**config.mk**
```make
export PLATFORM = asap7
export DESIGN_NAME = result_to_digits
export DESIGN_NICKNAME = d
export VERILOG_FILES = /design/src/rtl/calc_pkg.sv /design/src/rtl/bcd_add3.sv /design/src/rtl/result_to_digits.sv
export SDC_FILE = /design/constraint.sdc
export NUM_CORES = 1
export LEC_CHECK = 0
export ABC_AREA = 1
export BUFFER_PORTS_ARGS = -buffer_cell BUFx2_ASAP7_75t_R
export CAP_MARGIN = 40
export CORE_MARGIN = 0.5
export CORE_UTILIZATION = 45
export CORNER = BC
export CTS_CLUSTER_DIAMETER = 25
export CTS_CLUSTER_SIZE = 8
export DETAILED_ROUTE_END_ITERATION = 16
export GPL_TIMING_DRIVEN = 0
export PLACE_DENSITY = 0.69
export SLEW_MARGIN = 20
export SYNTH_ARGS = -nofsm -noshare
export SYNTH_HDL_FRONTEND = slang
export SYNTH_HIERARCHICAL = 1
export SYNTH_MINIMUM_KEEP_SIZE = 0
export SYNTH_SLANG_ARGS = --single-unit
export TNS_END_PERCENT = 10
```
**constraint.sdc**
```tcl
# times in ps, capacitances in fF
create_clock -name clk -period 240 [get_ports clk]
set_input_delay 12 -clock clk [delete_from_list [all_inputs] [get_ports clk]]
set_output_delay 12 -clock clk [all_outputs]
set_load 5 [all_outputs]
```
**src/rtl/calc_pkg.sv**
```systemverilog
// Shared calculator definitions: display code values, operator codes and the
// state type of the result-to-digits converter.
package calc_pkg;

    localparam int CODE_W = 6;

    localparam logic [CODE_W-1:0] DIGIT_BLANK = 6'd10;
    localparam logic [CODE_W-1:0] OP_ADD      = 6'd11;
    localparam logic [CODE_W-1:0] OP_SUB      = 6'd12;
    localparam logic [CODE_W-1:0] OP_MUL      = 6'd13;
    localparam logic [CODE_W-1:0] OP_DIV      = 6'd14;
    localparam logic [CODE_W-1:0] DIGIT_MINUS = 6'd15;
    localparam logic [CODE_W-1:0] DIGIT_ERR   = 6'd16;

    typedef enum logic [1:0] {
        IDLE   = 2'd0,
        PREP   = 2'd1,
        SHIFT  = 2'd2,
        FORMAT = 2'd3
    } state_t;

    // A BCD nibble maps directly onto the digit codes 0-9.
    function automatic logic [CODE_W-1:0] nib_to_code(input logic [3:0] nib);
        return {{(CODE_W-4){1'b0}}, nib};
    endfunction

endpackage

```
**src/rtl/bcd_add3.sv**
```systemverilog
// Double-dabble nibble corrector: a BCD digit of 5 or more gets +3 so the
// following left shift carries correctly into the next decimal digit.
module bcd_add3 (
    input  logic [3:0] i_nib,
    output logic [3:0] o_nib
);

    // Correct the nibble before it is doubled by the shift.
    assign o_nib = (i_nib >= 4'd5) ? i_nib + 4'd3 : i_nib;

endmodule

```
**src/rtl/result_to_digits.sv**
```systemverilog
// Sequential binary-to-display converter. Takes the calculator result,
// resolves sign and range, runs a double-dabble over the magnitude and
// registers four display codes (dig3 = thousands / sign, dig0 = ones).
module result_to_digits
    import calc_pkg::*;
#(
    parameter int IN_W          = 14,
    parameter bit BLANK_LEADING = 1'b1
) (
    input  logic              clk,
    input  logic              reset_n,
    input  logic              start,
    input  logic              signed_mode,
    input  logic [IN_W-1:0]   total,
    output logic              busy,
    output logic              done,
    output logic              err,
    output logic [CODE_W-1:0] dig3,
    output logic [CODE_W-1:0] dig2,
    output logic [CODE_W-1:0] dig1,
    output logic [CODE_W-1:0] dig0
);

    localparam int              SH_W  = 16 + IN_W;
    localparam int              CNT_W = $clog2(IN_W);
    localparam logic [CNT_W-1:0] LAST = CNT_W'(IN_W - 1);

    state_t                        r_state, w_next;
    logic [IN_W-1:0]               r_total;
    logic                          r_signed;
    logic                          r_neg, r_ovf;
    logic [SH_W-1:0]               r_sh;
    logic [CNT_W-1:0]              r_cnt;
    logic                          r_done, r_err;
    logic [3:0][CODE_W-1:0]        r_dig;

    logic                          w_neg, w_ovf;
    logic [IN_W-1:0]               w_mag;
    logic [3:0][3:0]               w_corr;
    logic [3:0][3:0]               w_bcd;
    logic [SH_W-1:0]               w_adj;
    logic [3:0][CODE_W-1:0]        w_code;
    logic                          w_busy, w_cap, w_load, w_shift, w_fmt;

    // Sign and range of the latched operand; only consumed in PREP.
    always_comb begin
        w_neg = r_signed & r_total[IN_W-1];
        w_mag = w_neg ? ({IN_W{1'b0}} - r_total) : r_total;
        w_ovf = w_neg ? (w_mag > IN_W'(999)) : (w_mag > IN_W'(9999));
    end

    // One corrector per BCD digit of the shift register.
    for (genvar g = 0; g < 4; g++) begin : g_add3
        bcd_add3 u_add3 (
            .i_nib (r_sh[IN_W + 4*g +: 4]),
            .o_nib (w_corr[g])
        );
    end

    assign w_adj = {w_corr, r_sh[IN_W-1:0]};
    assign w_bcd = r_sh[SH_W-1 -: 16];

    // State register.
    always_ff @(posedge clk or negedge reset_n) begin
        if (!reset_n) r_state <= IDLE;
        else          r_state <= w_next;
    end

    // Next-state: fixed walk through the phases; start only matters in IDLE.
    always_comb begin
        w_next = r_state;
        case (r_state)
            IDLE:    if (start) w_next = PREP;
            PREP:    w_next = SHIFT;
            SHIFT:   if (r_cnt == LAST) w_next = FORMAT;
            FORMAT:  w_next = IDLE;
            default: w_next = IDLE;
        endcase
    end

    // Per-state control strobes.
    always_comb begin
        w_busy  = (r_state != IDLE);
        w_cap   = (r_state == IDLE) & start;
        w_load  = (r_state == PREP);
        w_shift = (r_state == SHIFT);
        w_fmt   = (r_state == FORMAT);
    end

    // Digit codes from the final BCD value, with blanking, sign and error.
    always_comb begin
        for (int i = 0; i < 4; i++) w_code[i] = nib_to_code(w_bcd[i]);
        if (BLANK_LEADING) begin
            if (w_bcd[3] == 4'd0)                                         w_code[3] = DIGIT_BLANK;
            if (w_bcd[3] == 4'd0 && w_bcd[2] == 4'd0)                     w_code[2] = DIGIT_BLANK;
            if (w_bcd[3] == 4'd0 && w_bcd[2] == 4'd0 && w_bcd[1] == 4'd0) w_code[1] = DIGIT_BLANK;
        end
        if (r_neg) w_code[3] = DIGIT_MINUS;
        if (r_ovf) begin
            for (int i = 0; i < 4; i++) w_code[i] = DIGIT_ERR;
        end
    end

    // Operand capture, magnitude load and the shift/correct iterations.
    always_ff @(posedge clk or negedge reset_n) begin
        if (!reset_n) begin
            r_total  <= '0;
            r_signed <= 1'b0;
            r_neg    <= 1'b0;
            r_ovf    <= 1'b0;
            r_sh     <= '0;
            r_cnt    <= '0;
        end else begin
            if (w_cap) begin
                r_total  <= total;
                r_signed <= signed_mode;
            end
            if (w_load) begin
                r_neg <= w_neg;
                r_ovf <= w_ovf;
                r_sh  <= {16'b0, w_mag};
                r_cnt <= '0;
            end
            if (w_shift) begin
                r_sh  <= {w_adj[SH_W-2:0], 1'b0};
                r_cnt <= r_cnt + CNT_W'(1);
            end
        end
    end

    // Display outputs update only at the end of FORMAT, with a one-cycle done.
    always_ff @(posedge clk or negedge reset_n) begin
        if (!reset_n) begin
            r_done <= 1'b0;
            r_err  <= 1'b0;
            r_dig  <= {4{DIGIT_BLANK}};
        end else begin
            r_done <= w_fmt;
            if (w_fmt) begin
                r_err <= r_ovf;
                r_dig <= w_code;
            end
        end
    end

    assign busy = w_busy;
    assign done = r_done;
    assign err  = r_err;
    assign dig3 = r_dig[3];
    assign dig2 = r_dig[2];
    assign dig1 = r_dig[1];
    assign dig0 = r_dig[0];

endmodule
```
==> results of run 1 <==
[worst paths after layout]
kind                                             start                      to  slack [ps]  depth (start not counted)
max in group asynchronous                      reset_n     dig0[3]$_DFFE_PN1P_         177                          5
min in group clk                              total[8]  r_total[8]$_DFFE_PN0P_          12                          5
worst max register to register  r_total[1]$_DFFE_PN0P_       r_ovf$_DFFE_PN0P_          26                          9
worst min-delay path                           reset_n     dig0[4]$_DFFE_PN0P_           9                          5
worst min register to register     dig3[3]$_DFFE_PN1P_     dig3[3]$_DFFE_PN1P_          40                          1
worst max-delay path            r_total[1]$_DFFE_PN0P_       r_ovf$_DFFE_PN0P_          26                          9
[registers in the layout, summed over array words and instances, names as in the netlist, 2 cells and up]
register  flops
dig3          4
dig0          5
dig1          4
r_cnt         4
dig2          4
r_sh         30
r_total      14
r_state       2
[critical path, delay by kind of cell (launching register included)]
family | cells | cell delay [ps]
xor+xnor | 1 | 20
compound gates | 4 | 49
simple gates | 4 | 73
flops | 1 | 56
[cell usage in the layout (no fill, tap or decap), drive strengths merged, types with 8 or more instances in the layout]
| cell | instances |
|---|---|
| DFFASRHQN | 71 |
| AND3 | 16 |
| AND2 | 17 |
| AO22 | 30 |
| TIEHI | 71 |
| NOR2 | 48 |
| AOI211 | 8 |
| XOR2 | 11 |
| INV | 80 |
| BUF | 131 |
| AO221 | 12 |
| AOI21 | 12 |
| OAI21 | 15 |
| AO21 | 26 |
| NAND2 | 25 |
[layer usage]
metal,track usage [%],part of all wire (%),wire length (um),vias up
M1,-,-,-,1611
M2,19.4,39,399,2259
M3,18.6,53,545,147
M4,1.70,5.4,55,28
M5,3.10,2.5,26,0
M6,0,0,0,0
M7,0,0,0,-
[timing repair]
item / 4_1_cts / 5_1_grt
hold buffers: 49 / 0
endpoints found under the hold margin: 34 / 0
gates resized for setup: 0 / 0
[cell type report]
cell class / instances / area (um^2)
Inverter: 80 / 3.54
Multi-Input combinational cell: 237 / 26.7
Sequential cell: 71 / 26.9
Tie cell: 75 / 3.28
Buffer: 26 / 2.38
Clock buffer: 14 / 1.65
Timing Repair Buffer: 91 / 7.13
Tap cell: 84 / 2.45
Fill cell: 672 / 55.8
[power breakdown]
part / leakage [nW] / internal (mW) / total (mW) / switching [mW]
Sequential: 7.77 / 0.662 / 0.809 / 0.147
Clock: 1.30 / 0.165 / 0.311 / 0.146
Combinational: 24.9 / 0.688 / 1.55 / 0.861
Total: 34.0 / 1.52 / 2.67 / 1.15
[metrics by stage]
step                utilization [%]  hold slack, ps
floorplan                         -           -13.8
global placement               52.5            26.7
detailed placement             53.0            23.6
CTS                            57.0            7.56
global route                   57.0            8.50
finish                         57.0            8.67
==> impl_metrics.json, run 1 <==
{
  "status": "finished clean",
  "rows": 42,
  "finalSetupTns_ps": 0,
  "endpoint_kind": "flip-flop",
  "overflow": 0,
  "rsz0062_at_grt": "false",
  "drt_wl_total_um": 1030,
  "dieArea_um2": 156,
  "hpwl_um": 762,
  "maxSlewViolCount": 0,
  "max-vdd-ir-drop_uv": 8600,
  "cp.required_ps": 273,
  "grt_start_max_net_pins": 28,
  "timing.slew.headroom_pct": 78.5,
  "post-route-period-util_pct": 89.0,
  "yosys_warnings": 36,
  "fin_ws_ps": 26.3,
  "cts_setup_buffers": 0,
  "route.vias.total": 4045,
  "core_um2": 130,
  "drive_gt1_share_pct": 29.8,
  "nets": 609,
  "slowest_delay_ps": 56,
  "clk_pin_slew_ps": 16,
  "dp.cells": 615,
  "antenna_left": 0,
  "total_leakage_power_nw": 34.0,
  "hold_viol_final": 0,
  "post-route-min-period_ps": 214,
  "grt.total_usage_pct": 8.76,
  "final_cell_area_um2": 74.0,
  "crit_chain": "NAND2x2, OAI21x1, AND2x2, XNOR2x1, NAND2x1, NOR2x1, OAI21x1, AOI21x1, AOI21x1",
  "syn2layout_area_growth_pct": 24.2,
  "h-tree-depth": 3,
  "worstPathMaxFanout": 5,
  "worstSkewPairLatency_ps": 46,
  "worstPathArrival_ps": 246,
  "grt_first_pass_wirelength_um": 1720,
  "portBuffers": 40,
  "dr.pass1.iters": 3,
  "diodes": 0,
  "syn_area_um2": 59.6,
  "drv_cap": 0,
  "clock_sinks": 71,
  "cp-start-kind": "flip-flop",
  "clock_skew_ps": 2.52,
  "drc": 0,
  "routedWlPerCell_um": 1.51,
  "hp-class": "input port to asynchronous set/reset pin",
  "pre_cts_slack_ps": 27.8,
  "ios": 45,
  "max_slew.worst_pin.slew_ps": 68.9,
  "finalPower_mw": 2.67,
  "fin_cells": 678,
  "numCtsBuffers": 9,
  "first_global_vias": 3898,
  "setup_violations": 0,
  "crit_type": "flip-flop to flip-flop",
  "syn_inst": 416,
  "tritoncts": "built",
  "syn-mean-instance-area_um2": 0.143,
  "die_w_um": 12.5,
  "post_drt_via_cell_ratio": 5.97,
  "clk_path_buf_depth": 2,
  "cts_root_buffer": "BUFx4",
  "power_density_mw_per_mm2": 36100,
  "finalWeightedCongestion": 0.530,
  "die_h_um": 12.5,
  "place_area_um2": 68.8,
  "crit_slowest_cell": "DFFASRHQNx1",
  "initial_core_util_pct": 45.9,
  "fmax_mhz": 4680,
  "drtIter0Drc": 58
}
(Power assumes the default switching activity.)
==> run 2: changes to the inputs <==
CORE_UTILIZATION = 30   (was 45)
PLACE_DENSITY = 0.52   (was 0.69)
==> run 2 against run 1 <==
- setup slack worse by 1.7 ps
- first-iteration DRC count is 17% higher
- critical path depth stayed put
- non-clock buffer count is 1 higher
- routed wire length is 4.2% higher
- via count is 0.49% higher
- worst hold slack worse by 0.36 ps
- sequential share of layout area is 0.38 points lower
- sequential cell count stayed put
- register-to-register slack worse by 2 ps
- power is 0.62% higher
- utilization is 19 points lower
==> impl_metrics.json, run 2 (same netlist as run 1, synthesis figures left out) <==
{
  "largest_reg_flops": 30,
  "netSwitchingFraction_pct": 43.3,
  "grt_use_m4_pct": 1.97,
  "worstPathMaxFanout": 5,
  "power_density_mw_per_mm2": 35900,
  "post_drt_via_cell_ratio": 5.81,
  "cp-start-kind": "flip-flop",
  "rows": 52,
  "combPwrFrac_pct": 57.7,
  "dieArea_um2": 228,
  "setup_violations": 0,
  "max-vdd-ir-drop_uv": 7350,
  "post-route-min-period_ps": 215,
  "portBuffers": 40,
  "top_usage_layer": "M2",
  "first_global_vias": 3898,
  "grt_first_pass_wirelength_um": 1820,
  "worstSkewPairLatency_ps": 47,
  "total_leakage_power_nw": 34.2,
  "timing.slew.headroom_pct": 79.7,
  "syn2layout_area_growth_pct": 25.5,
  "power.switching_mw": 1.16,
  "drt_wl_total_um": 1070,
  "hold_viol_final": 0,
  "dp.cells": 635,
  "fmax_mhz": 4640,
  "fin_cells": 700,
  "rsz0062_at_grt": "false",
  "post-route-period-util_pct": 89.7,
  "grt.total_usage_pct": 6.21,
  "cts_root_buffer": "BUFx4",
  "drtIter0Drc": 68,
  "die_w_um": 15.1,
  "postCtsResizedCells": 0,
  "route.vias.total": 4065,
  "grtUsagem3_pct": 13.2,
  "grt_use_m2_pct": 13.5,
  "status": "finished clean",
  "ios": 45,
  "overflow": 0,
  "clock_power_share_pct": 12.2,
  "hpwl_um": 810,
  "clock_sinks": 71,
  "regMostFlops": "r_sh",
  "nets": 610,
  "layout_commonest_cell": "BUFx2",
  "max_slew.worst_pin.slew_ps": 65.0,
  "finalWeightedCongestion": 0.544,
  "initial_core_util_pct": 30.2,
  "power_frac_seq_pct": 30.1,
  "h-tree-depth": 3,
  "endpoint_kind": "flip-flop",
  "core_um2": 197,
  "diodes": 0,
  "antenna_left": 0,
  "clock_skew_ps": 3.25,
  "dr.pass1.iters": 3,
  "clk_pin_slew_ps": 17,
  "numCtsBuffers": 9,
  "fillerInstances": 961,
  "drc": 0,
  "cp.required_ps": 273,
  "hp-class": "input port to asynchronous set/reset pin",
  "drive_gt1_share_pct": 30.0,
  "clk_path_buf_depth": 2,
  "internal_power_mw": 1.52,
  "maxSlewViolCount": 0,
  "finalSetupTns_ps": 0,
  "grt_start_max_net_pins": 28,
  "tritoncts": "built",
  "final_cell_mix": "112 x BUFx2, 78 x INVx1, 71 x DFFASRHQNx1, 71 x TIEHIx1, 40 x NOR2x1",
  "cts_setup_buffers": 0,
  "routedWlPerCell_um": 1.53,
  "worstPathArrival_ps": 248,
  "crit_type": "flip-flop to flip-flop",
  "finalPower_mw": 2.69,
  "die_h_um": 15.1,
  "drv_cap": 0
}
==> run 2: worst max-delay path, stage by stage (launching register included) <==
cell         delay [ps]
DFFASRHQNx1          57
NAND2x2              26
OAI21x1              20
AND2x2               23
XNOR2x1              20
NAND2x1              13
NOR2x1               12
OAI21x1              11
AOI21x1               9
AOI21x1               9
==> run 2: per-stage QoR <==
step / hold slack (ps) / util, % / area (um^2) / setup slack [ps]
2_1_floorplan: -13.8 / - / 62.8 / 40.9
3_3_place_gp: 26.8 / 34.9 / 68.7 / 28.6
3_5_place_dp: 25.3 / 35.2 / 69.4 / 27.0
4_1_cts: 6.01 / 38.0 / 74.8 / 23.1
5_1_grt: 8.08 / 38.0 / 74.8 / 15.6
6_report: 8.32 / 38.0 / 74.8 / 24.6
==> run 2: final cells by class <==
| class | count | area (um^2) | share of cell area, % |
|---|---|---|---|
| Buffer | 26 | 2.38 | 3.18 |
| Clock buffer | 13 | 1.63 | 2.18 |
| Clock inverter | 2 | 0.146 | 0.195 |
| Inverter | 80 | 3.54 | 4.74 |
| Multi-Input combinational cell | 237 | 26.7 | 35.7 |
| Sequential cell | 71 | 26.9 | 36.0 |
| Tap cell | 104 | 3.03 | 4.05 |
| Tie cell | 75 | 3.28 | 4.39 |
| Timing Repair Buffer | 92 | 7.20 | 9.63 |
==> run 2: repair_timing <==
| item | CTS | global route |
|---|---|---|
| hold buffers | 50 | 0 |
| endpoints found under the setup margin | 0 | 0 |
| hold endpoints to repair | 37 | 0 |
==> run 2: power by group through the flow <==
stage               Combinational [mW]  Sequential [mW]  Clock (mW)
global route                      1.63            0.822       0.348
global placement                  1.47            0.824           0
CTS                               1.56            0.812       0.335
finish                            1.55            0.809       0.328
floorplan                         1.29            0.804           0
detailed placement                1.49            0.823           0
==> run 2: final timing paths <==
path | start | cells past startpoint | slack [ps] | end
min in group clk | total[12] | 5 | 11 | r_total[12]$_DFFE_PN0P_
worst min register to register | dig3[1]$_DFFE_PN1P_ | 1 | 40 | dig3[1]$_DFFE_PN1P_
max in group asynchronous | reset_n | 5 | 179 | dig3[3]$_DFFE_PN1P_
worst max register to register | r_total[1]$_DFFE_PN0P_ | 9 | 25 | r_ovf$_DFFE_PN0P_
worst max-delay path | r_total[1]$_DFFE_PN0P_ | 9 | 25 | r_ovf$_DFFE_PN0P_
worst min-delay path | reset_n | 5 | 8 | dig2[2]$_DFFE_PN0P_
==> run 2: per-layer routing <==
metal / vias to the layer above / routed length, um / part of all wire [%]
M1: 1615 / - / -
M2: 2289 / 435 / 41
M3: 140 / 557 / 52
M4: 21 / 57 / 5.3
M5: 0 / 20 / 1.9
M6: 0 / 0 / 0
M7: - / 0 / 0
==> run 3: changes to the inputs <==
BUFFER_PORTS_ARGS = -buffer_cell BUFx4_ASAP7_75t_R   (was -buffer_cell BUFx2_ASAP7_75t_R)
SETUP_SLACK_MARGIN = 10.0   (was not set)
SLEW_MARGIN = 30   (was 20)
==> run 3 against run 2 <==
- final area fell by 1.3%
- clock skew fell by 0.51 ps
- count of clock-buffer cells in the layout fell by 2
- cell count fell by 2.7%
- fmax fell by 0.54%
- power fell by 2.2%
- global-route usage fell by 0.21 points
- critical path type unchanged
- largest cell class unchanged
==> impl_metrics.json, run 3 (same netlist as run 1, synthesis figures left out) <==
{
  "worstPathArrival_ps": 250,
  "status": "finished clean",
  "grt.total_usage_pct": 6.00,
  "clock_power_share_pct": 11.0,
  "holdPathStages": 4,
  "hold_buffers": 31,
  "regMostFlops": "r_sh",
  "setup_violations": 0,
  "clock_sinks": 71,
  "drtIter0Drc": 83,
  "max-vdd-ir-drop_uv": 6530,
  "reg2reg_from": "r_total[1]$_DFFE_PN0P_",
  "post-route-min-period_ps": 217,
  "timing.slew.headroom_pct": 55.0,
  "fillerInstances": 1003,
  "endpoint_kind": "flip-flop",
  "numCtsBuffers": 9,
  "post_drt_via_cell_ratio": 5.83,
  "seq_area_um2": 26.9,
  "drc": 0,
  "largest_reg_flops": 30,
  "cts_setup_buffers": 0,
  "max_slew.worst_pin.slew_ps": 144,
  "rsz0062_at_grt": "false",
  "worstSkewPairLatency_ps": 48,
  "power_density_mw_per_mm2": 35600,
  "rows": 52,
  "multi_input_area_um2": 26.7,
  "final_cell_mix": "78 x INVx1, 71 x DFFASRHQNx1, 71 x TIEHIx1, 54 x BUFx2, 49 x BUFx4",
  "diodes": 0,
  "post-route-period-util_pct": 90.2,
  "initial_core_util_pct": 30.2,
  "ff2ff_setup_slack_ps": 23,
  "finalSetupTns_ps": 0,
  "holdPathEnd": "r_total[10]$_DFFE_PN0P_",
  "drive_gt1_share_pct": 27.7,
  "syn2layout_area_growth_pct": 23.8,
  "nets": 590,
  "power_frac_seq_pct": 30.8,
  "die_w_um": 15.1,
  "clk_pin_slew_ps": 17,
  "drv_cap": 0,
  "holdWs_ps": 4.35,
  "cp-start-kind": "flip-flop",
  "ios": 45,
  "drt_wl_total_um": 1030,
  "first_global_vias": 3792,
  "holdCritStartpoint": "total[10]",
  "fmax_mhz": 4620,
  "dr.pass1.iters": 4,
  "worstPathMaxFanout": 5,
  "r2r_cells": 9,
  "core_um2": 197,
  "grt_start_max_net_pins": 72,
  "netSwitchingFraction_pct": 44.0,
  "dieArea_um2": 228,
  "overflow": 0,
  "postCtsResizedCells": 0,
  "die_h_um": 15.1,
  "antenna_left": 0,
  "finalWeightedCongestion": 0.541,
  "cp.required_ps": 273,
  "clk_path_buf_depth": 2,
  "hp-class": "input port to flip-flop",
  "reg2reg_to": "r_ovf$_DFFE_PN0P_",
  "grt_first_pass_wirelength_um": 1760,
  "maxSlewViolCount": 0,
  "combPwrFrac_pct": 58.2,
  "h-tree-depth": 3,
  "total_leakage_power_nw": 33.8,
  "hpwl_um": 780,
  "clock_skew_ps": 2.73,
  "routedWlPerCell_um": 1.51,
  "cts_root_buffer": "BUFx4",
  "internal_power_mw": 1.47,
  "tritoncts": "built",
  "route.vias.total": 3967,
  "hold_viol_final": 0,
  "layout_commonest_cell": "INVx1",
  "portBuffers": 40,
  "power.switching_mw": 1.16,
  "crit_type": "flip-flop to flip-flop"
}
[run 3: changes by cell type in the layout (fill, tap and decap cells not counted), sizes merged]
| cell | change |
|---|---|
| BUF | -22 |
| INV | +3 |
[run 3: area by class of cell]
| type | count | area share [%] |
|---|---|---|
| flip-flops and latches | 71 | 36.5 |
| multi-input cells | 237 | 36.2 |
| well taps | 104 | 4.11 |
| repair buffers | 72 | 8.69 |
| inverters | 80 | 4.80 |
| tie cells | 75 | 4.44 |
| clock buffers | 11 | 1.58 |
| plain buffers | 26 | 3.22 |
| clock inverters | 5 | 0.533 |
[run 3: critical path, stage by stage (launching register included)]
cell	delay [ps]
DFFASRHQNx1	56
NAND2x2	26
OAI21x1	20
AND2x2	23
XNOR2x1	21
NAND2x1	13
NOR2x1	12
OAI21x1	11
AOI21x1	9
AOI21x1	9
[run 3: layer usage]
layer  share of wire, %  track usage [%]  vias up  routed length [um]
M7                    0                0        -                   0
M6                    0                0        0                   0
M5                  1.9             1.61        0                  20
M4                  5.9             2.04       21                  61
M3                   51             12.5      146                 530
M2                   41             13.0     2223                 419
M1                    -                -     1577                   -
[run 3: how the worst max path moves through the flow]
stage | start | end | slack [ps] | cells past startpoint
2_1_floorplan | r_total[1]$_DFFE_PN0P_ | r_ovf$_DFFE_PN0P_ | 41 | 9
3_3_place_gp | r_total[1]$_DFFE_PN0P_ | r_ovf$_DFFE_PN0P_ | 28 | 9
3_5_place_dp | r_total[1]$_DFFE_PN0P_ | r_ovf$_DFFE_PN0P_ | 26 | 9
4_1_cts | r_total[1]$_DFFE_PN0P_ | r_ovf$_DFFE_PN0P_ | 23 | 9
5_1_grt | r_total[1]$_DFFE_PN0P_ | r_ovf$_DFFE_PN0P_ | 18 | 9
6_report | r_total[1]$_DFFE_PN0P_ | r_ovf$_DFFE_PN0P_ | 23 | 9
[run 3: power by group through the flow]
| stage | sequential (mW) | clock, mW | combinational [mW] |
|---|---|---|---|
| global placement | 0.823 | 0 | 1.51 |
| global route | 0.822 | 0.311 | 1.61 |
| detailed placement | 0.822 | 0 | 1.53 |
| floorplan | 0.804 | 0 | 1.29 |
| finish | 0.809 | 0.290 | 1.53 |
| CTS | 0.812 | 0.297 | 1.54 |
[run 3: per-stage QoR]
stage	utilization [%]	power, mW	setup slack [ps]	instances	area (um^2)
floorplan	-	2.09	40.9	489	62.8
global placement	35.5	2.34	28.5	633	69.9
detailed placement	35.5	2.35	25.8	633	69.9
CTS	37.4	2.65	23.0	680	73.7
global route	37.4	2.74	17.9	681	73.8
finish	37.4	2.63	23.5	681	73.8
